This design was run with modified .lib files in place of the original ASAP7 PDK's. Gate delays, capacitances and power were changed (see the excerpt below), so these are not the results of the original ASAP7. The PDK's .lef, .gds and wire RC files are unchanged.

## src/rtl/dco_lock_ctrl.sv

```systemverilog
// DCO tuning controller: steps coarse/fine ring-oscillator codes from
// per-reference-cycle frequency and phase error words, and tracks lock
// progress (UNLOCKED -> COARSE -> FINE -> PHASE) plus a braking mode
// that uses large coarse steps while the frequency error is big.
//
// Ports:
//   refclk, resetn           reference clock / async active-low reset
//   freq_err(_valid)         signed measured-minus-target edge count
//   phase_err(_valid)        signed phase error, positive = DCO leading
//   coarse_code, fine_code   registered DCO codes
//   lock_state, brake_state  registered controller states
//   locked                   high iff lock_state == PHASE_LOCKED

package dco_lock_pkg;
    typedef enum logic [1:0] {
        UNLOCKED,
        COARSE_FREQ_LOCKED,
        FINE_FREQ_LOCKED,
        PHASE_LOCKED
    } lock_state_t;

    typedef enum logic [1:0] {
        BRAKES_OFF,
        BRAKING,
        RECOVERING
    } brake_state_t;
endpackage

module dco_lock_ctrl
    import dco_lock_pkg::*;
#(
    parameter int COARSE_W   = 6,
    parameter int FINE_W     = 8,
    parameter int ERR_W      = 10,
    parameter int LOCK_CNT   = 16,
    parameter int COARSE_TOL = 2,
    parameter int FINE_TOL   = 0,
    parameter int PHASE_TOL  = 2,
    parameter int BRAKE_THR  = 32,
    parameter int BRAKE_HOLD = 8,
    parameter int F_PER_C    = 5
) (
    input  logic                refclk,
    input  logic                resetn,
    input  logic [ERR_W-1:0]    freq_err,
    input  logic                freq_err_valid,
    input  logic [ERR_W-1:0]    phase_err,
    input  logic                phase_err_valid,
    output logic [COARSE_W-1:0] coarse_code,
    output logic [FINE_W-1:0]   fine_code,
    output lock_state_t         lock_state,
    output brake_state_t        brake_state,
    output logic                locked
);

    localparam int AW  = ERR_W + 1;
    localparam int LCW = $clog2(LOCK_CNT + 1);
    localparam int HCW = $clog2(BRAKE_HOLD + 1);

    localparam logic [COARSE_W-1:0] COARSE_MID =
        {1'b1, {(COARSE_W-1){1'b0}}};
    localparam logic [COARSE_W-1:0] COARSE_MAX = '1;
    localparam logic [FINE_W-1:0] FINE_MID =
        {1'b1, {(FINE_W-1){1'b0}}};
    localparam logic [FINE_W-1:0] FINE_MAX = '1;
    localparam logic [FINE_W-1:0] F_STEP = FINE_W'(F_PER_C);
    localparam logic [FINE_W-1:0] F_ONE = FINE_W'(1);
    localparam logic [COARSE_W-1:0] C_ONE = COARSE_W'(1);

    localparam logic [AW-1:0] C_TOL = AW'(COARSE_TOL);
    localparam logic [AW-1:0] F_TOL = AW'(FINE_TOL);
    localparam logic [AW-1:0] P_TOL = AW'(PHASE_TOL);
    localparam logic [AW-1:0] P_EXIT = AW'(4 * PHASE_TOL);
    localparam logic [AW-1:0] B_THR = AW'(BRAKE_THR);

    localparam logic [LCW-1:0] LCNT_LAST = LCW'(LOCK_CNT - 1);
    localparam logic [LCW-1:0] LCNT_MAX = LCW'(LOCK_CNT);
    localparam logic [LCW-1:0] LCNT_ONE = LCW'(1);
    localparam logic [HCW-1:0] HOLD_LAST = HCW'(BRAKE_HOLD - 1);
    localparam logic [HCW-1:0] HCNT_ONE = HCW'(1);

    // One extra bit so that the most negative error has a magnitude.
    function automatic logic [AW-1:0] abs_err(
        input logic [ERR_W-1:0] e
    );
        logic [AW-1:0] x;
        x = {e[ERR_W-1], e};
        return e[ERR_W-1] ? -x : x;
    endfunction

    function automatic logic [COARSE_W-1:0] coarse_move(
        input logic [COARSE_W-1:0] c,
        input logic                up,
        input logic                big
    );
        logic [COARSE_W:0] step;
        logic [COARSE_W:0] sum;
        step = big ? (COARSE_W+1)'(4) : (COARSE_W+1)'(1);
        sum  = {1'b0, c} + step;
        if (up) begin
            return (sum > {1'b0, COARSE_MAX}) ? COARSE_MAX
                                              : sum[COARSE_W-1:0];
        end
        return ({1'b0, c} < step) ? '0 : c - step[COARSE_W-1:0];
    endfunction

    // Fine step of one; at a fine rail, borrow/carry into coarse and
    // move fine back toward mid by the coarse/fine step ratio.
    function automatic logic [COARSE_W+FINE_W-1:0] fine_move(
        input logic [COARSE_W-1:0] c,
        input logic [FINE_W-1:0]   f,
        input logic                up
    );
        logic [COARSE_W-1:0] cn;
        logic [FINE_W-1:0]   fn;
        cn = c;
        fn = f;
        if (up) begin
            if (f != FINE_MAX) begin
                fn = f + F_ONE;
            end else if (c != COARSE_MAX) begin
                cn = c + C_ONE;
                fn = f - F_STEP;
            end
        end else begin
            if (f != '0) begin
                fn = f - F_ONE;
            end else if (c != '0) begin
                cn = c - C_ONE;
                fn = f + F_STEP;
            end
        end
        return {cn, fn};
    endfunction

    lock_state_t         state_q, state_d;
    brake_state_t        brake_q, brake_d;
    logic [COARSE_W-1:0] coarse_q, coarse_d;
    logic [FINE_W-1:0]   fine_q, fine_d;
    logic [LCW-1:0]      lcnt_q, lcnt_d;
    logic [HCW-1:0]      hcnt_q, hcnt_d;
    // Sign of previous freq sample: bit1 negative, bit0 positive.
    logic [1:0]          psgn_q, psgn_d;

    logic [AW-1:0] f_abs;
    logic [AW-1:0] p_abs;
    logic          f_neg;
    logic          f_pos;
    logic          p_neg;
    logic          f_flip;
    logic          exited;

    assign f_abs  = abs_err(freq_err);
    assign p_abs  = abs_err(phase_err);
    assign f_neg  = freq_err[ERR_W-1];
    assign f_pos  = !f_neg && (freq_err != '0);
    assign p_neg  = phase_err[ERR_W-1];
    assign f_flip = (f_neg && psgn_q[0]) || (f_pos && psgn_q[1]);

    always_comb begin
        state_d  = state_q;
        brake_d  = brake_q;
        coarse_d = coarse_q;
        fine_d   = fine_q;
        lcnt_d   = lcnt_q;
        hcnt_d   = hcnt_q;
        psgn_d   = psgn_q;
        exited   = 1'b0;

        if (freq_err_valid) begin
            psgn_d = {f_neg, f_pos};
            unique case (state_q)
                UNLOCKED: begin
                    unique case (brake_q)
                        BRAKES_OFF: begin
                            if (f_abs > B_THR) begin
                                brake_d = BRAKING;
                            end
                        end
                        BRAKING: begin
                            if (f_abs <= B_THR || f_flip) begin
                                brake_d = RECOVERING;
                                hcnt_d  = '0;
                            end
                        end
                        RECOVERING: begin
                            if (f_abs > B_THR) begin
                                brake_d = BRAKING;
                                hcnt_d  = '0;
                            end else if (hcnt_q == HOLD_LAST) begin
                                brake_d = BRAKES_OFF;
                                hcnt_d  = '0;
                            end else begin
                                hcnt_d = hcnt_q + HCNT_ONE;
                            end
                        end
                        default: begin
                            brake_d = BRAKES_OFF;
                            hcnt_d  = '0;
                        end
                    endcase

                    // Step size follows the brake mode this sample
                    // lands in, so the engaging sample already steps 4.
                    if (f_abs > C_TOL) begin
                        coarse_d = coarse_move(coarse_q, f_neg,
                                               brake_d == BRAKING);
                        lcnt_d = '0;
                    end else if (brake_q != BRAKES_OFF) begin
                        lcnt_d = '0;
                    end else if (lcnt_q == LCNT_LAST) begin
                        state_d = COARSE_FREQ_LOCKED;
                        lcnt_d  = '0;
                    end else begin
                        lcnt_d = lcnt_q + LCNT_ONE;
                    end
                end
                default: begin
                    if (f_abs > C_TOL) begin
                        state_d = UNLOCKED;
                        lcnt_d  = '0;
                    end else if (state_q == COARSE_FREQ_LOCKED) begin
                        if (f_abs > F_TOL) begin
                            {coarse_d, fine_d} =
                                fine_move(coarse_q, fine_q, f_neg);
                            lcnt_d = '0;
                        end else if (lcnt_q == LCNT_LAST) begin
                            state_d = FINE_FREQ_LOCKED;
                            lcnt_d  = '0;
                        end else begin
                            lcnt_d = lcnt_q + LCNT_ONE;
                        end
                    end
                end
            endcase
            exited = (state_d != state_q);
        end

        // Phase sample applies after the freq step, unless the freq
        // sample moved the lock state this cycle.
        if (phase_err_valid && !exited) begin
            unique case (state_q)
                FINE_FREQ_LOCKED: begin
                    if (p_abs > P_TOL) begin
                        {coarse_d, fine_d} =
                            fine_move(coarse_d, fine_d, p_neg);
                        lcnt_d = '0;
                    end else if (lcnt_q == LCNT_LAST) begin
                        state_d = PHASE_LOCKED;
                        lcnt_d  = '0;
                    end else begin
                        lcnt_d = lcnt_q + LCNT_ONE;
                    end
                end
                PHASE_LOCKED: begin
                    if (p_abs > P_TOL) begin
                        {coarse_d, fine_d} =
                            fine_move(coarse_d, fine_d, p_neg);
                        lcnt_d = '0;
                        if (p_abs > P_EXIT) begin
                            state_d = FINE_FREQ_LOCKED;
                        end
                    end else if (lcnt_q != LCNT_MAX) begin
                        lcnt_d = lcnt_q + LCNT_ONE;
                    end
                end
                default: begin
                end
            endcase
        end

        if (state_d != UNLOCKED) begin
            brake_d = BRAKES_OFF;
            hcnt_d  = '0;
        end
    end

    always_ff @(posedge refclk or negedge resetn) begin
        if (!resetn) begin
            state_q  <= UNLOCKED;
            brake_q  <= BRAKES_OFF;
            coarse_q <= COARSE_MID;
            fine_q   <= FINE_MID;
            lcnt_q   <= '0;
            hcnt_q   <= '0;
            psgn_q   <= '0;
        end else begin
            state_q  <= state_d;
            brake_q  <= brake_d;
            coarse_q <= coarse_d;
            fine_q   <= fine_d;
            lcnt_q   <= lcnt_d;
            hcnt_q   <= hcnt_d;
            psgn_q   <= psgn_d;
        end
    end

    assign coarse_code = coarse_q;
    assign fine_code   = fine_q;
    assign lock_state  = state_q;
    assign brake_state = brake_q;
    assign locked      = (state_q == PHASE_LOCKED);

endmodule
```

## config.mk

```make
export PLATFORM = asap7
export DESIGN_NAME = dco_lock_ctrl
export DESIGN_NICKNAME = d
export VERILOG_FILES = /design/src/rtl/dco_lock_ctrl.sv
export SDC_FILE = /design/constraint.sdc
export NUM_CORES = 1
export LEC_CHECK = 0
export BUFFER_PORTS_ARGS = -buffer_cell BUFx2_ASAP7_75t_R
export CAP_MARGIN = 30
export CORE_ASPECT_RATIO = 1.25
export CORE_MARGIN = 2.5
export CORE_UTILIZATION = 60
export CORNER = WC
export DETAILED_ROUTE_END_ITERATION = 12
export HOLD_SLACK_MARGIN = 5.0
export PLACE_DENSITY = 0.89
export SLEW_MARGIN = 25
export SYNTH_ARGS = -nofsm -noshare
export SYNTH_HDL_FRONTEND = slang
export SYNTH_SLANG_ARGS = --single-unit
export WC_NLDM_LIB_FILES = /design/modified/asap7sc7p5t_AO_RVT_SS_nldm_211120.lib /design/modified/asap7sc7p5t_INVBUF_RVT_SS_nldm_220122.lib /design/modified/asap7sc7p5t_OA_RVT_SS_nldm_211120.lib /design/modified/asap7sc7p5t_SIMPLE_RVT_SS_nldm_211120.lib /design/modified/asap7sc7p5t_SEQ_RVT_SS_nldm_220123.lib
```

## constraint.sdc

```tcl
# times in ps, capacitances in fF
create_clock -name refclk -period 1350 [get_ports refclk]
set_clock_uncertainty 5 [all_clocks]
set_input_delay 67.5 -clock refclk [delete_from_list [all_inputs] [get_ports refclk]]
set_output_delay 67.5 -clock refclk [all_outputs]
set_load 2 [all_outputs]
```

## asap7_excerpts/config.mk

```make
# From asap7/config.mk (excerpt)
# A value set with ?= is a default, which the design's own settings replace.
export DONT_USE_CELLS          = *x1p*_ASAP7* *xp*_ASAP7*
export DONT_USE_CELLS          += SDF* ICG*
export MIN_ROUTING_LAYER       ?= M2
export MIN_CLK_ROUTING_LAYER   ?= M4
export MAX_ROUTING_LAYER       ?= M7
```

## asap7_excerpts/tech.lef

```lef
# From asap7/lef/asap7_tech_1x_201209.lef (excerpt)
LAYER M2
  TYPE ROUTING ;
  DIRECTION HORIZONTAL ;
  WIDTH 0.018 ;
  PITCH 0.045 0.036 ;
END M2
LAYER M3
  TYPE ROUTING ;
  DIRECTION VERTICAL ;
  PITCH 0.036 ;
  WIDTH 0.018 ;
END M3
LAYER M4
  TYPE ROUTING ;
  DIRECTION HORIZONTAL ;
  PITCH 0.048 ;
  WIDTH 0.024 ;
END M4
LAYER M5
  TYPE ROUTING ;
  DIRECTION VERTICAL ;
  PITCH 0.048 ;
  WIDTH 0.024 ;
END M5
LAYER M6
  TYPE ROUTING ;
  DIRECTION HORIZONTAL ;
  PITCH 0.064 ;
  WIDTH 0.032 ;
END M6
LAYER M7
  TYPE ROUTING ;
  DIRECTION VERTICAL ;
  PITCH 0.064 ;
  WIDTH 0.032 ;
  TYPE ROUTING ;
  DIRECTION VERTICAL ;
END M7
# From asap7/lef/asap7sc7p5t_28_R_1x_220121a.lef (excerpt)
SITE asap7sc7p5t
  CLASS CORE ;
  SIZE 0.054 BY 0.270 ;
END asap7sc7p5t
```

## asap7_excerpts/setRC.tcl

```tcl
# From asap7/setRC.tcl (excerpt)
# Resistance in kohm and capacitance in fF, per um of wire. Final timing uses extracted values instead.
set_layer_rc -layer M2 -resistance 4.62311E-02 -capacitance 1.84542E-01
set_layer_rc -layer M3 -resistance 3.63251E-02 -capacitance 1.53955E-01
set_layer_rc -layer M4 -resistance 2.03083E-02 -capacitance 1.89434E-01
set_layer_rc -layer M5 -resistance 1.93005E-02 -capacitance 1.71593E-01
set_layer_rc -layer M6 -resistance 1.18619E-02 -capacitance 1.76146E-01
set_layer_rc -layer M7 -resistance 1.25311E-02 -capacitance 1.47030E-01
set_wire_rc -signal -resistance 3.23151E-02 -capacitance 1.73323E-01
set_wire_rc -clock -resistance 5.13971E-02 -capacitance 1.44549E-01
```

## asap7_excerpts/modified/cells.lib

```liberty
/* Modified .lib (not the original ASAP7 values) */
/* Excerpt of the modified library that the flow read. Cells: for some kinds of gate, the type with
   the most total area after synthesis (run 1). It also covers part of the worst setup path after
   layout (run 1). Some of that path's arcs have their delay table, with only the index points near
   the path's slews and loads. Further tables are examples, with their first few index points only.
   All files have the units and conditions of the first. Everything else is left out. */
/* /design/modified/asap7sc7p5t_AO_RVT_SS_nldm_211120.lib (modified) */
library (asap7sc7p5t_AO_RVT_SS_nldm_211120) {
  delay_model : table_lookup;
  capacitive_load_unit (1,ff);
  leakage_power_unit : "1pW";
  time_unit : "1ps";
  voltage_unit : "1V";
  nom_voltage : 0.63;
  lu_table_template (delay_template_7x7_x1) {
    variable_1 : input_net_transition;
    variable_2 : total_output_net_capacitance;
  }
  power_lut_template (power_template_7x7_x1) {
    variable_1 : input_transition_time;
    variable_2 : total_output_net_capacitance;
  }
  cell (AO21x1_ASAP7_75t_R) {
    area : 0.08748;
    leakage_power () {
      value : 1563.66;
    }
    pin (Y) {
      direction : output;
      function : "(A1 * A2) + (B)";
      timing () {
        related_pin : "A1";
        timing_sense : positive_unate;
        timing_type : combinational;
        cell_rise (delay_template_7x7_x1) {
          index_1 ("5, 10");
          index_2 ("0.72, 1.44, 2.88");
          values ( \
            "32.1348, 38.9729, 51.5713", \
            "33.7793, 40.6214, 53.218" \
          );
        }
      }
      internal_power () {
        related_pin : "B";
        when : "(!A1 * !A2)";
        rise_power (power_template_7x7_x1) {
          index_1 ("5, 10");
          index_2 ("0.72, 1.44, 2.88");
          values ( \
            "0.111466, 0.115123, 0.117917", \
            "0.108237, 0.112035, 0.115094" \
          );
        }
      }
    }
    pin (A1) {
      direction : input;
      capacitance : 0.473346;
    }
    pin (A2) {
      direction : input;
      capacitance : 0.485992;
    }
    pin (B) {
      direction : input;
      capacitance : 0.48681;
    }
  }
}
/* /design/modified/asap7sc7p5t_INVBUF_RVT_SS_nldm_220122.lib (modified) */
library (asap7sc7p5t_INVBUF_RVT_SS_nldm_211120) {
  lu_table_template (delay_template_7x7_x1) {
    variable_1 : input_net_transition;
    variable_2 : total_output_net_capacitance;
  }
  cell (BUFx2_ASAP7_75t_R) {
    area : 0.0729;
    leakage_power () {
      value : 980.668;
    }
    pin (Y) {
      direction : output;
      function : "A";
      timing () {
        related_pin : "A";
        timing_sense : positive_unate;
        timing_type : combinational;
        cell_rise (delay_template_7x7_x1) {
          index_1 ("5, 10, 20");
          index_2 ("1.44, 2.88");
          values ( \
            "38.5632, 46.9336", \
            "41.5606, 49.9684", \
            "47.2373, 55.5692" \
          );
        }
      }
    }
    pin (A) {
      direction : input;
      capacitance : 0.6078;
    }
  }
  cell (INVx1_ASAP7_75t_R) {
    area : 0.04374;
    leakage_power () {
      value : 438.438;
    }
    pin (Y) {
      direction : output;
      function : "!A";
      timing () {
        related_pin : "A";
        timing_sense : negative_unate;
        timing_type : combinational;
        cell_fall (delay_template_7x7_x1) {
          index_1 ("80, 160");
          index_2 ("2.88, 5.76, 11.52");
          values ( \
            "47.9903, 66.865, 97.401", \
            "65.5007, 92.2927, 130.577" \
          );
        }
      }
    }
    pin (A) {
      direction : input;
      capacitance : 0.526677;
    }
  }
}
/* /design/modified/asap7sc7p5t_OA_RVT_SS_nldm_211120.lib (modified) */
library (asap7sc7p5t_OA_RVT_SS_nldm_211120) {
  lu_table_template (delay_template_7x7_x1) {
    variable_1 : input_net_transition;
    variable_2 : total_output_net_capacitance;
  }
  power_lut_template (power_template_7x7_x1) {
    variable_1 : input_transition_time;
    variable_2 : total_output_net_capacitance;
  }
  cell (OA21x2_ASAP7_75t_R) {
    area : 0.10206;
    leakage_power () {
      value : 1946.63;
    }
    pin (Y) {
      direction : output;
      function : "(A1 * B) + (A2 * B)";
      internal_power () {
        related_pin : "B";
        when : "(!A1 * A2)";
        rise_power (power_template_7x7_x1) {
          index_1 ("5, 10, 20");
          index_2 ("1.44, 2.88");
          values ( \
            "0.154172, 0.160945", \
            "0.152015, 0.158549", \
            "0.148372, 0.154289" \
          );
        }
      }
    }
    pin (A1) {
      direction : input;
      capacitance : 0.548915;
    }
    pin (A2) {
      direction : input;
      capacitance : 0.580929;
    }
    pin (B) {
      direction : input;
      capacitance : 0.568821;
    }
  }
  cell (OA31x2_ASAP7_75t_R) {
    area : 0.2187;
    pin (Y) {
      direction : output;
      function : "(A1 * B1) + (A2 * B1) + (A3 * B1)";
      timing () {
        related_pin : "A1";
        timing_sense : positive_unate;
        timing_type : combinational;
        cell_fall (delay_template_7x7_x1) {
          index_1 ("80, 160");
          index_2 ("1.44, 2.88, 5.76");
          values ( \
            "87.6228, 97.6488, 113.718", \
            "99.2021, 109.841, 126.79" \
          );
        }
      }
    }
    pin (A1) {
      direction : input;
      capacitance : 0.878631;
    }
    pin (A2) {
      direction : input;
      capacitance : 0.883188;
    }
    pin (A3) {
      direction : input;
      capacitance : 1.07438;
    }
    pin (B1) {
      direction : input;
      capacitance : 0.498789;
    }
  }
}
/* /design/modified/asap7sc7p5t_SIMPLE_RVT_SS_nldm_211120.lib (modified) */
library (asap7sc7p5t_SIMPLE_RVT_SS_nldm_211120) {
  lu_table_template (delay_template_7x7_x1) {
    variable_1 : input_net_transition;
    variable_2 : total_output_net_capacitance;
  }
  cell (AND3x1_ASAP7_75t_R) {
    area : 0.08748;
    leakage_power () {
      value : 723.744;
    }
    pin (Y) {
      direction : output;
      function : "(A * B * C)";
    }
    pin (A) {
      direction : input;
      capacitance : 0.488315;
    }
    pin (B) {
      direction : input;
      capacitance : 0.454908;
    }
    pin (C) {
      direction : input;
      capacitance : 0.454205;
    }
  }
  cell (AND3x2_ASAP7_75t_R) {
    area : 0.10206;
    pin (Y) {
      direction : output;
      function : "(A * B * C)";
      timing () {
        related_pin : "B";
        timing_sense : positive_unate;
        timing_type : combinational;
        cell_rise (delay_template_7x7_x1) {
          index_1 ("20, 40, 80");
          index_2 ("1.44, 2.88, 5.76");
          values ( \
            "63.3607, 72.8546, 88.6647", \
            "70.455, 79.7252, 95.4791", \
            "83.1085, 92.7661, 108.765" \
          );
        }
      }
    }
    pin (A) {
      direction : input;
      capacitance : 0.487781;
    }
    pin (B) {
      direction : input;
      capacitance : 0.453439;
    }
    pin (C) {
      direction : input;
      capacitance : 0.482578;
    }
  }
  cell (MAJx2_ASAP7_75t_R) {
    area : 0.13122;
    leakage_power () {
      value : 1345.33;
    }
    pin (Y) {
      direction : output;
      function : "(A * B) + (A * C) + (B * C)";
      timing () {
        related_pin : "A";
        timing_sense : positive_unate;
        timing_type : combinational;
        cell_rise (delay_template_7x7_x1) {
          index_1 ("5, 10");
          index_2 ("1.44, 2.88");
          values ( \
            "51.0531, 60.5352", \
            "53.509, 62.9647" \
          );
        }
      }
    }
    pin (A) {
      direction : input;
      capacitance : 0.655938;
    }
    pin (B) {
      direction : input;
      capacitance : 1.23455;
    }
    pin (C) {
      direction : input;
      capacitance : 1.04149;
    }
  }
  cell (NAND2x1_ASAP7_75t_R) {
    area : 0.08748;
    leakage_power () {
      value : 775.124;
    }
    pin (Y) {
      direction : output;
      function : "(!A) + (!B)";
    }
    pin (A) {
      direction : input;
      capacitance : 0.841658;
    }
    pin (B) {
      direction : input;
      capacitance : 0.841244;
    }
  }
  cell (NAND2x2_ASAP7_75t_R) {
    area : 0.1458;
    pin (Y) {
      direction : output;
      function : "(!A) + (!B)";
      timing () {
        related_pin : "A";
        timing_sense : negative_unate;
        timing_type : combinational;
        cell_fall (delay_template_7x7_x1) {
          index_1 ("80, 160");
          index_2 ("2.88, 5.76");
          values ( \
            "56.5966, 74.5394", \
            "72.2087, 96.0555" \
          );
        }
      }
    }
    pin (A) {
      direction : input;
      capacitance : 1.63001;
    }
    pin (B) {
      direction : input;
      capacitance : 1.73896;
    }
  }
  cell (NOR2x1_ASAP7_75t_R) {
    area : 0.08748;
    leakage_power () {
      value : 1014.4;
    }
    pin (Y) {
      direction : output;
      function : "(!A * !B)";
      timing () {
        related_pin : "A";
        timing_sense : negative_unate;
        timing_type : combinational;
        cell_rise (delay_template_7x7_x1) {
          index_1 ("5, 10");
          index_2 ("0.72, 1.44, 2.88");
          values ( \
            "17.152, 22.8716, 34.186", \
            "19.1595, 24.9215, 36.2824" \
          );
        }
      }
    }
    pin (A) {
      direction : input;
      capacitance : 0.864989;
    }
    pin (B) {
      direction : input;
      capacitance : 0.879202;
    }
  }
  cell (OR3x1_ASAP7_75t_R) {
    area : 0.08748;
    leakage_power () {
      value : 612.887;
    }
    pin (Y) {
      direction : output;
      function : "(A) + (B) + (C)";
      timing () {
        related_pin : "A";
        timing_sense : positive_unate;
        timing_type : combinational;
        cell_rise (delay_template_7x7_x1) {
          index_1 ("5, 10, 20");
          index_2 ("0.72, 1.44");
          values ( \
            "20.9834, 26.2992", \
            "22.8856, 28.2276", \
            "26.6793, 31.9929" \
          );
        }
      }
    }
    pin (A) {
      direction : input;
      capacitance : 0.527212;
    }
    pin (B) {
      direction : input;
      capacitance : 0.490467;
    }
    pin (C) {
      direction : input;
      capacitance : 0.490967;
    }
  }
  cell (TIEHIx1_ASAP7_75t_R) {
    area : 0.04374;
    leakage_power () {
      value : 0.947957;
    }
    pin (H) {
      direction : output;
      function : "1";
    }
  }
  cell (XNOR2x2_ASAP7_75t_R) {
    area : 0.16038;
    leakage_power () {
      value : 1738.38;
    }
    pin (Y) {
      direction : output;
      function : "(A * B) + (!A * !B)";
      timing () {
        related_pin : "A";
        timing_sense : positive_unate;
        timing_type : combinational;
        when : "B";
        cell_rise (delay_template_7x7_x1) {
          index_1 ("5, 10");
          index_2 ("1.44, 2.88, 5.76");
          values ( \
            "46.4053, 54.9694, 69.7667", \
            "48.3312, 56.8983, 71.697" \
          );
        }
      }
    }
    pin (A) {
      direction : input;
      capacitance : 1.12774;
    }
    pin (B) {
      direction : input;
      capacitance : 1.07349;
    }
  }
}
/* /design/modified/asap7sc7p5t_SEQ_RVT_SS_nldm_220123.lib (modified) */
library (asap7sc7p5t_SEQ_RVT_SS_nldm_220123) {
  lu_table_template (delay_template_7x7) {
    variable_1 : input_net_transition;
    variable_2 : total_output_net_capacitance;
  }
  power_lut_template (passive_power_template_7x1) {
    variable_1 : input_transition_time;
  }
  cell (DFFASRHQNx1_ASAP7_75t_R) {
    area : 0.37908;
    leakage_power () {
      value : 2122.33;
    }
    pin (QN) {
      direction : output;
      function : "IQN";
      timing () {
        related_pin : "CLK";
        timing_sense : non_unate;
        timing_type : rising_edge;
        cell_rise (delay_template_7x7) {
          index_1 ("20, 40, 80");
          index_2 ("5.76, 11.52, 23.04");
          values ( \
            "146.155, 191.542, 278.414", \
            "154.26, 199.719, 286.692", \
            "167.015, 212.463, 299.418" \
          );
        }
      }
    }
    pin (CLK) {
      direction : input;
      capacitance : 0.525118;
      internal_power () {
        when : "(!D * !RESETN * !SETN * !QN)";
        rise_power (passive_power_template_7x1) {
          index_1 ("5, 10, 20");
          values ( \
            "0.216513, 0.21491, 0.21237" \
          );
        }
      }
    }
    pin (D) {
      direction : input;
      capacitance : 0.638651;
    }
    pin (RESETN) {
      direction : input;
      capacitance : 0.85187;
    }
    pin (SETN) {
      direction : input;
      capacitance : 1.24196;
    }
    ff (IQN,IQNN) {
      clear : "!SETN";
      clocked_on : "CLK";
      next_state : "!D";
      preset : "!RESETN";
    }
  }
}
```

(results with the modified .lib)
# Yosys cells after proc, flatten, opt, wreduce, memory -nomap -nowiden

Index checks and enable logic that the tools add are counted.
Widths: inputs -> output; s select.

Register bits: 29
ROM bits: 0
Bits in writable memories: 0
Memories: 0
Latch bits: 0
Output and inout port bits: 19
Word-level logic and storage cells: 166

Bitwise operators: 0
Equal/unequal tests: 16
Muxes and demuxes: 95
Div/mod/pow operators: 0
Shift-type cells: 0
Reduce and logical (&&, ||, !) cells: 22
Multiply operators: 0
Order comparisons: 8
Add/sub/neg operators: 18

Operators with widths:

| kind                | count |
|---|---|
| $mux 8              | 18 |
| $mux 6              | 23 |
| $mux 5              | 12 |
| $mux 2              | 24 |
| $mux 4              | 6 |
| $gt 11x2->1 const B | 2 |
| $mux 11             | 2 |
| $neg 11->11         | 2 |
| $add 8x1->8 const B | 2 |
| $add 8x3->8 const B | 2 |
| $ne 8x8->1 const B  | 2 |
| $reduce_bool 8->1   | 2 |
| $sub 8x1->8 const B | 2 |
| $sub 8x3->8 const B | 2 |
| $add 6x1->6 const B | 2 |
| $ne 6x6->1 const B  | 2 |
| $pmux 4 s3          | 1 |
| $reduce_bool 6->1   | 2 |
| $sub 6x1->6 const B | 2 |
| $gt 11x1->1 const B | 1 |
| $gt 11x4->1 const B | 1 |
| $gt 11x6->1 const B | 1 |
| $le 11x6->1 const B | 1 |
| $pmux 5 s2          | 1 |
| 27 further kinds    | 44 |

# Logic depth before layout (Yosys ltp)

Gate-level depths: netlist (run 1).

Word-level depth: 26
Mapped depth: 14
Depth with buffers taken out: 10

# Worst setup path before layout (run 1)

No wires, ideal clock.

Kind: flip-flop to flip-flop
From: register fine_q[2] (netlist: fine_code[2])
To: register coarse_q[4] (netlist: coarse_code[4])
Cell stages (with the launch flop): 12
Arrival time: 1,015.4 ps
Path buffers: 1
Setup slack: 276.1 ps
Cell sequence: DFFASRHQNx1 > AND5x1 > BUFx2 > AND5x1 > OAI21x1 > OAI21x1 > OA21x2 > AND3x2 > AND5x2 > NAND2x2 > OA31x2 > NAND3x2

Cells in the longest elaborated chain, start to end: 15

Ends and longest elaborated chain:

| item                                    | line     | RTL |
|---|---|---|
| from (decl)                             | 139      | `logic [FINE_W-1:0] fine_q, fine_d;` |
| from (signal assigned)                  | 291      | `fine_q <= fine_d;` |
| $add 8x3->8 (tied with other cells)     | 130      | `fn = f + F_STEP;` |
| $mux 8 (tied with other cells)          | 128      | `end else if (c != '0) begin` |
| $mux 8 (tied with other cells)          | 126      | `if (f != '0) begin` |
| $mux 8 / $mux 6 (equally long branches) | 118, 223 |  |
| $mux 8 / $mux 6 (equally long branches) | 223, 222 |  |
| $mux 8 / $mux 6 (equally long branches) | 222, 219 |  |
| $mux 8 / $mux 6 (equally long branches) | 219, 172 |  |
| $mux 8 / $mux 6 (equally long branches) | 172, 170 |  |
| $mux 8 (tied with other cells)          | 170      | `if (freq_err_valid) begin` |
| $ne 8x8->1 (tied with other cells)      | 119      | `if (f != FINE_MAX) begin` |
| $mux 6, on equally long branches        | 119, 126 |  |
| $mux 6                                  | 118      | `if (up) begin` |
| $mux 6                                  | 256      | `if (p_abs > P_TOL) begin` |
| $mux 6                                  | --       |  |
| $mux 6 (*)                              | 241      | `if (phase_err_valid && !exited) begin` |
| net coarse_d[4]                         | 138      | `logic [COARSE_W-1:0] coarse_q, coarse_d;` |
| to (signal assigned)                    | 290      | `coarse_q <= coarse_d;` |
| to (decl)                               | 138      |  |

Mark *: on every way through the listed nets, which the timed path passes. The rest lies on a longest branch.
A chain may end at the register's enable or synchronous reset.

# Worst setup path after layout (run 1)

From: register state_q[0] (netlist: lock_state[0])
To: register coarse_q[4] (netlist: coarse_code[4])

Cells in the longest elaborated chain, start to end: 12

Ends and longest elaborated chain:

| item                                | line     | RTL |
|---|---|---|
| from (decl)                         | 136      | `lock_state_t state_q, state_d;` |
| from (signal assigned)              | 288      | `state_q <= state_d;` |
| $eq 2x1->1                          | 222      | `end else if (state_q == COARSE_FREQ_LOCKED) begin` |
| $mux 6                              | 222      |  |
| $mux 6                              | 219      | `if (f_abs > C_TOL) begin` |
| $mux 6                              | 172      | `unique case (state_q)` |
| $mux 6                              | 170      |  |
| $sub 6x1->6 (tied with other cells) | 129      | `cn = c - C_ONE;` |
| $mux 6, on equally long branches    | 128, 121 |  |
| $mux 6, on equally long branches    | 126, 119 |  |
| $mux 6                              | 118      |  |
| $mux 6                              | 256      |  |
| $mux 6                              | --       |  |
| $mux 6 (*)                          | 241      |  |
| net coarse_d[4]                     | 138      |  |

Mark *: on every way through the listed nets, which the timed path passes. The rest lies on a longest branch. The select of a mux whose other input is x is not followed.

# Use of the excerpt's cells after synthesis (run 1)

Instances and area:

| cell             | count | area (um^2) |
|---|---|---|
| DFFASRHQNx1      | 29    | 10.993 |
| AO21x1           | 63    | 5.511 |
| OA21x2           | 33    | 3.368 |
| AND3x1           | 38    | 3.324 |
| OR3x1            | 29    | 2.537 |
| XNOR2x2          | 15    | 2.406 |
| INVx1            | 50    | 2.187 |
| NAND2x1          | 25    | 2.187 |
| BUFx2            | 29    | 2.114 |
| NOR2x1           | 20    | 1.750 |
| OA31x2           | 5     | 1.094 |
| NAND2x2          | 3     | 0.437 |
| MAJx2            | 2     | 0.262 |
| AND3x2           | 2     | 0.204 |
| TIEHIx1          | 1     | 0.044 |
| other types (41) | 253   | 31.376 |
| total            | 597   | 69.794 |

# Cell delays on the worst setup path of the routed design (run 1)

Loads are pin plus wire capacitance. Wire resistance can move a delay away from a plain table lookup.

Kind: flip-flop to flip-flop
Launch clock arrival: 139.3 ps

Arc by arc:

| cell        | pins      | edges        | wire delay to the input (ps) | slew at the input (ps) | fanout | output load (fF) | cell delay (ps) |
|---|---|---|---|---|---|---|---|
| DFFASRHQNx1 | CLK to QN | rise to rise | 0.0                          | 55.0                   | 10     | 7.71             | 173.6 |
| INVx1       | A to Y    | rise to fall | 1.5                          | 154.6                  | 11     | 7.55             | 101.9 |
| OA211x2     | C to Y    | fall to fall | 0.6                          | 121.3                  | 3      | 2.83             | 182.6 |
| AND2x2      | B to Y    | fall to fall | 0.4                          | 60.7                   | 4      | 4.65             | 80.4 |
| NAND3x2     | C to Y    | fall to rise | 0.7                          | 51.4                   | 5      | 4.45             | 94.9 |
| OA21x2      | A1 to Y   | rise to rise | 0.3                          | 111.7                  | 5      | 3.09             | 114.8 |
| AND3x2      | B to Y    | rise to rise | 0.4                          | 58.6                   | 2      | 2.05             | 80.3 |
| AND5x2      | D to Y    | rise to rise | 0.1                          | 41.0                   | 10     | 9.46             | 135.1 |
| NAND2x2     | A to Y    | rise to fall | 1.3                          | 120.1                  | 5      | 5.32             | 81.8 |
| OA31x2      | A1 to Y   | fall to fall | 0.8                          | 92.8                   | 1      | 2.30             | 95.5 |
| NAND3x2     | A to Y    | fall to rise | 0.1                          | 44.6                   | 1      | 0.69             | 47.0 |

Arrival time: 1,333.7 ps
Data required time: 1,441.2 ps
Setup slack: 107.5 ps

(results with the modified .lib)
==> results by stage, run 1 <==
Place:
- The detailed placer's ending HPWL is 1390 µm.
- The quantity of I/O buffers inserted on ports is 42.
- The routability congestion estimate is 0.642.

Setup path:
- The largest stage delay on the critical path is 183 ps.
- The worst setup path is launched from a flip-flop.
- The dominant delay contributor by cell family on the critical path is simple AND/OR/NAND/NOR gates.
- The critical path goes through INVx1 > OA211x2 > AND2x2 > NAND3x2 > OA21x2 > AND3x2 > AND5x2 > NAND2x2 > OA31x2 > NAND3x2.
- The worst setup path category is flip-flop to flip-flop.
- The worst-case register-to-register setup slack is 108 ps.
- The startpoint of the worst-slack reg-to-reg timing path is lock_state[0].
- The critical path crosses 10 cells after its start point.
- The buffers plus inverters on the worst setup path is 1.
- The worst register-to-register path ends at coarse_code[4].
- For the worst flop-to-flop path, the logic depth is 10.
- The critical path endpoint is coarse_code[4].
- Among the stages of the critical path, the cell type that occurs most often is NAND3x2_ASAP7_75t_R.
- The data arrival time of the worst path is between 1000 and 1500 ps.
- The largest individual stage delay along the critical path comes from the cell OA211x2_ASAP7_75t_R.
- The required time of the critical path is 1441 ps.
- The launching instance or port of the critical path is lock_state[0].
- The sort of element at the end of the critical path is a flip-flop.
- The worst-path maximum fanout is 11.

Clock network:
- The number of buffers inserted during clock tree synthesis is 5.
- After clock tree synthesis, the clock-pin slew on the worst setup and hold paths is 55 ps.
- The clock passes through at most 2 buffers.
- The library cell used as clock root buffer is BUFx4_ASAP7_75t_R.
- The clock latency at the later pin of the worst-skew pair is 139 ps.
- The number of levels the H-tree was split into is 2.
- TritonCTS built the clock tree.
- The total clock sinks is 29.

Global route:
- For this run, global-route usage on M3 was measured as 18.3%.
- Entering global routing, the biggest net connects 27 pins.
- The global routing M4 resource utilization is 1.78%.
- The overflow left after global routing is 0.
- The most used routing layer in global routing is M3.
- The number of global-route vias before repair is around 5500.
- The first global-routing pass estimated 2770 µm of wire.
- For this run, global-route usage on M2 was measured as 17.0%.
- The overall fraction of global-route tracks in use is a little over 8%.

Min path:
- The tightest min-delay check is of the input port to flip-flop type.

Timing:
- For the pin with the worst max-slew slack, the measured transition is between 200 and 250 ps.
- The tightest hold path in the finished design has a slack of roughly 28 ps.
- Setup violations remaining at the end of the flow were counted as 0.
- For this run, the top clock speed supported by timing is 805 MHz.
- The routed design could run at a clock period as short as 1242 ps.
- The sum of negative setup slack is 0 ps.
- The post-route fraction of the period consumed by the critical path is 92.0%.
- Setup repair after global routing left no endpoint under its margin.
- In this run the tightest slew margin relative to its limit is 32.8%.
- The number of pins exceeding their max-slew limit in the final report is 0.
- The total count of hold-check failures in the final report is 0.

Layout:
- The number of antenna diodes in the final layout is 0.
- After the last flow step, the layout net total stands at 679.
- Relative to the synthesized area, the layout overhead comes to 8.44%.
- In the final layout, the share of cells above drive strength 1 is 37.2%.
- After filler insertion, the fill cell instance count of the layout stands at 580.
- Leaving out fill and tap cells, the most frequent cells in the layout are AO21x1_ASAP7_75t_R, BUFx2_ASAP7_75t_R, INVx1_ASAP7_75t_R.
- The commonest non-fill, non-tap cell in the layout is AO21x1_ASAP7_75t_R.

Route:
- The number of DRC markers in iteration 0 is 214.
- The sum of routed wire length over all layers is roughly 1800 µm.
- The routed length per instance is between 2 and 2.5 µm.
- The pre-antenna-repair detailed-routing pass consisted of 4 iterations.
- The residual DRC count is 0.
- Dividing the detail-routed via count by the number of cells gives 8.64.
- The antenna violation net count after detailed routing is 0.
- Across all layers, the routed design uses 6408 vias.

Run:
- The number of max-cap violations is 0.

Floorplanning:
- After floorplanning, the core was sized to cover 111 µm².
- The initial standard-cell utilization of the core is between 60% and 70%.
- The die width is 14.6 µm.
- The number of placement rows is 43.
- From bottom edge to top edge, the die measures 17.1 µm.
- The die area is 250 µm².
- The number of ports placed on the die boundary is 43.

Synthesis:
- The number of distinct library cells after synthesis is 56.
- The prevailing post-synth register cell is DFFASRHQNx1_ASAP7_75t_R.
- The number of cells produced by synthesis is 597.
- The yosys synthesis warning count is 1.
- The proportion of synthesized flip-flops having asynchronous set or reset is 100%.
- Averaged over all synthesized cells, the footprint is 0.117 µm².
- The fraction of the yosys area taken by sequential cells is 15.8%.
- Counting flops and latches in the post-synthesis netlist gives 29.
- The synthesized area is ~70 µm².

Power and ir drop:
- The total power density per cell area is 1850 nW/µm².
- The analysis attributes to cell leakage a power of about 570 nW.
- The worst-case IR drop observed on VDD is 0.880 mV.

Outcome:
- The run finished with clean final reports.
-- power by group --
group          internal, W  switching (W)
Sequential       0.0000191     0.00000892
Combinational    0.0000500      0.0000410
Clock            0.0000122     0.00000866
Total            0.0000812      0.0000585
-- worst min path at each step --
stage | start | to | slack [ps] | cells past startpoint
after global routing | freq_err_valid | psgn_q[0] | 27 | 2
after CTS | freq_err_valid | psgn_q[0] | 21 | 2
after detailed placement | resetn | fine_code[1] | 101 | 1
after floorplan | resetn | coarse_code[5] | 12 | 0
after global placement | resetn | brake_state[0] | 100 | 1
final | freq_err_valid | psgn_q[0] | 28 | 2
-- logic make-up after synthesis --
| kind of cell | count (synthesis) | share of synthesized area (%) |
|---|---|---|
| other cells | 1 | 0.0627 |
| buf+inv | 96 | 9.44 |
| simple gates | 240 | 34.0 |
| xor+xnor | 16 | 3.68 |
| compound gates | 213 | 36.7 |
| fa+ha+maj | 2 | 0.376 |
| flops | 29 | 15.8 |
-- cell usage after synthesis (12+ instances only) --
master | count | area share, %
OAI21x1_ASAP7_75t_R | 14 | 2.3
INVx1_ASAP7_75t_R | 50 | 3.1
AND3x1_ASAP7_75t_R | 38 | 4.8
XNOR2x2_ASAP7_75t_R | 15 | 3.4
OR4x1_ASAP7_75t_R | 20 | 2.9
OR3x1_ASAP7_75t_R | 29 | 3.6
BUFx2_ASAP7_75t_R | 29 | 3.0
DFFASRHQNx1_ASAP7_75t_R | 29 | 16
OA211x2_ASAP7_75t_R | 24 | 4.0
NOR2x1_ASAP7_75t_R | 20 | 2.5
NAND2x1_ASAP7_75t_R | 25 | 3.1
AO32x1_ASAP7_75t_R | 16 | 2.7
AO21x1_ASAP7_75t_R | 63 | 7.9
OA21x2_ASAP7_75t_R | 33 | 4.8
OR2x2_ASAP7_75t_R | 12 | 1.5
AND2x2_ASAP7_75t_R | 35 | 4.4
AND4x1_ASAP7_75t_R | 26 | 3.8
AOI21x1_ASAP7_75t_R | 13 | 2.2
-- repair_timing --
item	in CTS	in global routing
endpoints found under the setup margin	0	0
endpoints found under the hold margin	16	0
hold buffers	4	0
setup buffers	0	0
resized for setup	0	0
-- stage by stage --
step | power (W) | cells | area, µm² | util (%) | setup slack, ps
3_3_place_gp | 0.000117 | 722 | 73.6 | 66.4 | 139
4_1_cts | 0.000139 | 738 | 75.3 | 67.9 | 133
3_5_place_dp | 0.000118 | 726 | 74.0 | 66.7 | 129
6_report | 0.000140 | 742 | 75.7 | 68.2 | 108
2_1_floorplan | 0.000106 | 625 | 71.0 | - | 276
5_1_grt | 0.000144 | 742 | 75.7 | 68.2 | 88.5
-- final cells by class --
| cell class | instances | area [µm²] | share of cell area (%) |
|---|---|---|---|
| multi-input cells | 471 | 52.2 | 68.9 |
| flip-flops and latches | 29 | 11.0 | 14.5 |
| repair buffers | 66 | 4.97 | 6.57 |
| inverters | 53 | 2.68 | 3.54 |
| well taps | 86 | 2.51 | 3.31 |
| tie cells | 29 | 1.27 | 1.68 |
| clock buffers | 6 | 0.948 | 1.25 |
| clock inverters | 2 | 0.146 | 0.193 |
-- per-layer routing --
metal  vias to the layer above  part of all wire (%)  routed length (µm)
M1                        2336                     -                   -
M2                        3329                    29                 522
M3                         656                    52                 934
M4                          85                    14                 247
M5                           2                   4.7                  85
M6                           0                     0                   0
M7                           -                     0                   0
-- sequential cells by signal (all words and copies together) (netlist names) --
name,flops
brake_state,2
coarse_code,6
fine_code,8
hcnt_q,4
lcnt_q,5
lock_state,2
psgn_q,2
No activity file was read; power rests on OpenSTA's default activity.
==> run 2: changes to the inputs <==
CORE_ASPECT_RATIO = 1.4   (was 1.25)
HOLD_SLACK_MARGIN = default   (was 5.0)
(results with the modified .lib)
==> run 2 against run 1 <==
Effect of this change: setup slack worse by 20 ps; largest power group unchanged; sequential share of layout area about the same; sequential cell count stayed put; global-route usage down 0.053 points; largest cell class unchanged; critical path type unchanged; total power barely moved; core utilization is 1.2 points lower; first-iteration DRC count up 45%; via count up 0.86%; die area increased by 0.35%; non-clock buffer count fell by 4; routed wire length grew 0.17%.
==> results by stage, run 2 (synthesis gave the netlist of run 1 again) <==
Setup path:
- The worst setup path is launched from a flip-flop.
- For the worst setup path, the data arrival time is roughly 1400 ps.
- The largest individual stage delay along the critical path comes from the cell OA211x2_ASAP7_75t_R.
- The largest stage delay on the critical path is 175 ps.
- The worst setup path is captured at a flip-flop.
- The cell family contributing the most delay on the critical path is compound AO/OA/AOI/OAI gates.
- The worst setup path is of the flip-flop to flip-flop kind.
- The worst-path maximum fanout is 11.
- For flop-to-flop paths, the worst setup slack is 87 ps.
- The critical path goes through INVx1 > OA211x2 > AND2x2 > NAND3x2 > OA21x2 > OA21x2 > AND5x2 > NAND2x2 > OA31x2 > NAND3x2.
- The buffers plus inverters on the worst setup path is 1.
- Data on the critical path is required at its endpoint by between 1000 and 1500 ps.

Timing:
- The number of pins exceeding their max-slew limit in the final report is 0.
- The sum of negative setup slack is 0 ps.
- Setup repair after global routing left no endpoint under its margin.
- The post-route fraction of the period consumed by the critical path is 93.5%.
- The headroom to the max-slew limit is 28.6%.
- The total count of hold-check failures in the final report is 0.
- The final setup violation count is 0.
- The actual transition at the worst max-transition pin is 229 ps.
- Based on the critical path, the design can be clocked at up to 792 MHz.
- The minimum clock period is 1263 ps.

Route:
- Routed signal wires occupy layers up through M5.
- The total routed wire length on the M2 layer is 494 µm.
- The antenna violation net count after detailed routing is 0.
- The routed via count is roughly 6500.
- The sum of routed wire length over all layers is ~1800 µm.
- The via density per instance is 8.69.
- In this run, the number of DRC markers left after iteration 0 of detailed routing was 310.
- After detailed routing, the M3 layer carries 988 µm of wire.
- The first detailed-routing pass ran for 4 iterations.
- After detailed routing, the average wire length per cell comes to 2.41 µm.
- After detailed routing, the number of remaining DRC violations is 0.
- The M4 wire length is 211 µm.

Clock network:
- Post-CTS repair changed the size of 0 cells.
- The clock latency at the later pin of the worst-skew pair is 140 ps.
- The tree is rooted in a BUFx4_ASAP7_75t_R.
- The buffer levels on the longest clock path is 2.
- The H-tree was split into 2 levels.
- The total clock sinks is 29.
- In this run, CTS created clock tree buffers numbering 5.
- TritonCTS built the clock tree.
- The clock transition at the registers of the reported paths is between 50 and 60 ps.

Global route:
- The overall fraction of global-route tracks in use is 8.22%.
- Entering global routing, the biggest net connects 27 pins.
- The wire length of the first global-routing pass is 2760 µm.
- The number of global-route vias before repair came to 5616.
- The overflow left after global routing is 0.

Floorplanning:
- Measured along the y axis, the die boundary spans 17.8 µm.
- between 40 and 50 I/O pins were placed.
- The core area is between 100 and 150 µm².
- In this run the core area contains 46 standard-cell rows.
- The die area is 251 µm².
- The initial standard-cell utilization of the core is about three fifths.
- The die width is about 14 µm.

Outcome:
- The run finished with clean final reports.

Min path:
- The class of the worst hold path is input port to flip-flop.

Run:
- The number of max-cap violations is 0.

Layout:
- Leaving out fill and tap cells, the most frequent cells in the layout are AO21x1_ASAP7_75t_R, BUFx2_ASAP7_75t_R, INVx1_ASAP7_75t_R.
- The final antenna diode count is 0.
- The area growth from synthesis to layout is 8.13%.
- The commonest non-fill, non-tap cell in the layout is AO21x1_ASAP7_75t_R.
- The number of flip-flops under the largest register name is 8.
- The total number of nets in the final design is around 680.
- Of the cells placed in the final design, the portion with a size suffix greater than 1 is 36.8%.

Place:
- The HPWL after detailed placement is 1400 µm.
- The congestion estimate from routability-driven global placement came to 0.652.
- Port buffering added 42 buffers.

Power and ir drop:
- The total power density per cell area is 1860 nW/µm².
- The static leakage is 559 nW.
- The total power of the final layout is about 0.00014 W.
- The worst-case vdd ir drop is 0.699 mV.
run 2: metal layers:
layer | vias to the layer above | track usage (%)
M1 | 2328 | -
M2 | 3399 | 16.3
M3 | 638 | 18.5
M4 | 98 | 0.988
M5 | 0 | 3.30
M6 | 0 | 0.0991
M7 | - | 0.156
run 2: repair_timing:
item | in CTS | in global routing
endpoints found under the setup margin | 0 | 0
hold endpoints to repair | 14 | 0
setup buffers | 0 | 0
hold buffers | 4 | 0
run 2: area by class of cell:
cell class                 instances  area, µm²
timing repair buffer              62       4.58
tie                               29       1.27
multi-input combinational        471       52.2
clock buffer                       6      0.948
sequential                        29       11.0
clock inverter                     2      0.146
fill                             597       37.2
inverter                          53       2.68
tap                               92       2.68
run 2: final timing paths:
kind | from | to | cells after the start
setup / recovery | lock_state[0] | coarse_code[4] | 10
hold / removal | freq_err_valid | psgn_q[0] | 2
setup reg to reg | lock_state[0] | coarse_code[4] | 10
hold reg to reg | hcnt_q[3] | hcnt_q[3] | 2
max in group asynchronous | resetn | lcnt_q[1] | 5
min in group asynchronous | resetn | fine_code[7] | 4
run 2: power breakdown:
group	leakage [nW]	total, W	internal (W)	switching, W
Clock	10.8	0.0000209	0.0000122	0.00000874
Combinational	513	0.0000913	0.0000499	0.0000410
Sequential	35.3	0.0000281	0.0000191	0.00000894
Total	559	0.000140	0.0000811	0.0000586
run 2: worst reg2reg max path, stage delays in order, from the launching register on:
cell and delay, ps:
DFFASRHQNx1_ASAP7_75t_R 172, INVx1_ASAP7_75t_R 98, OA211x2_ASAP7_75t_R 176, AND2x2_ASAP7_75t_R 82, NAND3x2_ASAP7_75t_R 107, OA21x2_ASAP7_75t_R 125
OA21x2_ASAP7_75t_R 90, AND5x2_ASAP7_75t_R 140, NAND2x2_ASAP7_75t_R 83, OA31x2_ASAP7_75t_R 96, NAND3x2_ASAP7_75t_R 48
run 2: metrics by stage:
step	cell area [µm²]	worst slack [ps]	hold slack [ps]	cells	utilization [%]
2_1_floorplan	71.0	276	12.4	625	-
3_3_place_gp	73.6	127	95.9	726	65.3
3_5_place_dp	73.8	103	95.6	728	65.5
4_1_cts	75.1	109	18.7	740	66.7
5_1_grt	75.5	67.1	24.0	744	67.0
6_report	75.5	87.3	23.7	744	67.0
==> run 3: changes to the inputs <==
HOLD_SLACK_MARGIN = 15.0   (was default)
REMOVE_ABC_BUFFERS = 1   (was default)
(results with the modified .lib)
==> run 3 against run 2 <==
Effect of this change: die area is the same; final area shrank 0.48%; register-to-register slack gained 52 ps; critical endpoint unchanged; largest power group unchanged.
==> results by stage, run 3 (synthesis gave the netlist of run 1 again) <==
Outcome:
- The run finished with clean final reports.

Route:
- The via density per instance is roughly 9.
- The routed layout has 6504 vias.
- The number of DRC markers in iteration 0 is 206.
- The routed length on M3 is 996 µm.
- The antenna violation net count after detailed routing is 0.
- The routed length per instance is ~2.4 µm.
- The detailed router put a total of 498 µm of wire on M2.
- The first-pass iteration count of the detailed router is 4.
- The routed design has 1810 µm of wire.
- The M4 wire length is around 220 µm.
- The residual DRC count is 0.

Power and ir drop:
- In this run the static leakage power is 557 nW.
- The fraction of power consumed by sequential logic is 21.0%.
- The total power density per cell area is 1780 nW/µm².
- The internal power of the cells totals 0.0000748 W.
- Combinational logic burns between 60 and 70% of the power.
- The net switching component of the power is around 0.00006 W.
- The clock network is responsible for 10.8% of the overall power.
- The worst-case vdd ir drop is 0.654 mV.
- The switching power share of the total is 43.7%.

Floorplanning:
- The initial standard-cell utilization of the core is between 60% and 70%.
- Measured along the x axis, the die boundary spans 14.1 µm.
- The core area is 113 µm².
- In this run the count of I/O pins placed on the die edge is 43.
- The floorplan step defined a die boundary enclosing 251 µm².
- After floorplanning, the core was divided into 46 placement rows.
- The height of the chip is 17.8 µm.

Layout:
- The total number of nets in the final design is 675.
- The finished cells cover 75.1 µm².
- The number of flip-flops under the largest register name is 8.
- In the layout the commonest cells are AO21x1_ASAP7_75t_R, BUFx2_ASAP7_75t_R, INVx1_ASAP7_75t_R.
- The commonest non-fill, non-tap cell in the layout is AO21x1_ASAP7_75t_R.
- The layout cell share with drive strength beyond 1 is 36.8%.
- The final antenna diode count is 0.
- Compared with the post-synthesis result, the final layout area differs by 7.60%.

Timing:
- Static timing analysis puts the maximum clock frequency at 826 MHz.
- Setup repair after global routing left no endpoint under its margin.
- At the pin with the least slew margin, the transition time is 223 ps.
- On the final layout, the worst hold slack is 23.7 ps.
- The headroom to the max-slew limit is 30.2%.
- The total count of hold-check failures in the final report is 0.
- The number of pins exceeding their max-slew limit in the final report is 0.
- The sum of negative setup slack is 0 ps.
- Setup violations remaining at the end of the flow were counted as 0.
- In the finished design, the share of the clock period the worst path needs comes to 89.7%.
- The minimum clock period is 1211 ps.

Place:
- Port buffering added between 40 and 50 buffers.
- The routability congestion estimate is 0.662.
- The detailed placer's ending HPWL is 1430 µm.
- Once placement finished, the instance area stood at 74.3 µm².

Setup path:
- The sort of element at the start of the critical path is a flip-flop.
- The worst-path maximum fanout is 12.
- The largest stage delay on the critical path is about 190 ps.
- The required time of the critical path is approximately 1400 ps.
- STA classifies the critical path endpoint as a flip-flop.
- At the worst endpoint, the arrival time is around 1300 ps.
- Walking the worst path, the cells encountered are AND5x1 > AND5x1 > OAI21x1 > OAI21x1 > OA21x2 > AND3x2 > AND5x2 > NAND2x2 > OA31x2 > NAND3x2.
- The slowest stage of the critical path belongs to the cell DFFASRHQNx1_ASAP7_75t_R.
- The critical path in this run is classified as flip-flop to flip-flop.

Global route:
- The number of global-route vias before repair is 5629.
- The wire length of the first global-routing pass is 2780 µm.
- Entering global routing, the biggest net connects 27 pins.
- Global routing used 8.26% of the available tracks.
- The overflow left after global routing is 0.

Clock network:
- For this design, the sink count on the clock tree is 29.
- Buffers added to address setup during post-CTS repair amount to 0.
- The buffer levels on the longest clock path is 2.
- The number of gates resized after CTS was 0.
- The count of hold buffers inserted by post-cts repair is 2.
- Clock latency on the worst-skew pair, taken at its later pin, is 138 ps.
- The tree is rooted in a BUFx4_ASAP7_75t_R.
- The TritonCTS clock tree is built.
- The clock transition at the registers of the reported paths is 53 ps.
- The number of buffers inserted during clock tree synthesis is 5.
- The H-tree generated during clock tree synthesis spans 2 levels.

Run:
- The number of max-cap violations is 0.

Min path:
- The class of the worst hold path is input port to flip-flop.
run 3: layer usage:
| layer | vias up | GRT usage, % | share of wire (%) |
|---|---|---|---|
| M4 | 100 | 1.26 | 12 |
| M3 | 678 | 19.0 | 55 |
| M2 | 3398 | 16.0 | 28 |
| M5 | 0 | 3.11 | 5.1 |
| M6 | 0 | 0 | 0 |
| M7 | - | 0 | 0 |
| M1 | 2328 | - | - |
run 3: worst max-delay path: cells and delay by family (launching register included):
kind               cells  cell delay [ps]
and+or+nand+nor        6              653
AOI/OAI and AO/OA      4              310
DFF                    1              193
run 3: path summary, 6_finish.rpt:
kind	depth (start not counted)	end	slack (ps)	start
worst max-delay path	10	coarse_code[4]	139	fine_code[0]
worst min-delay path	2	psgn_q[0]	24	freq_err_valid
worst max register to register	10	coarse_code[4]	139	fine_code[0]
worst min register to register	2	hcnt_q[3]	115	hcnt_q[3]
max in group asynchronous	3	coarse_code[5]	1189	resetn
min in group asynchronous	3	psgn_q[1]	31	resetn
run 3: stage by stage:
| stage | power [W] | std cells | worst slack, ps | util [%] |
|---|---|---|---|---|
| after CTS | 0.000132 | 744 | 163 | 66.7 |
| after floorplan | 0.000101 | 582 | 223 | - |
| final | 0.000134 | 744 | 139 | 66.7 |
| after global routing | 0.000137 | 744 | 127 | 66.7 |
| after global placement | 0.000116 | 727 | 179 | 65.4 |
| after detailed placement | 0.000118 | 734 | 162 | 65.9 |
run 3: layout make-up:
type | count | area, µm²
clock buffer | 5 | 0.510
clock inverter | 3 | 0.190
fill | 592 | 37.6
inverter | 53 | 2.68
multi-input combinational | 471 | 52.2
sequential | 29 | 11.0
tap | 92 | 2.68
tie | 29 | 1.27
timing repair buffer | 62 | 4.61
run 3: power groups by stage:
stage / clock network (W) / logic (W) / registers, W
global route: 0.0000151 / 0.0000936 / 0.0000281
finish: 0.0000144 / 0.0000913 / 0.0000281
CTS: 0.0000144 / 0.0000898 / 0.0000277
global placement: 0 / 0.0000882 / 0.0000279
detailed placement: 0 / 0.0000893 / 0.0000282
floorplan: 0 / 0.0000741 / 0.0000268
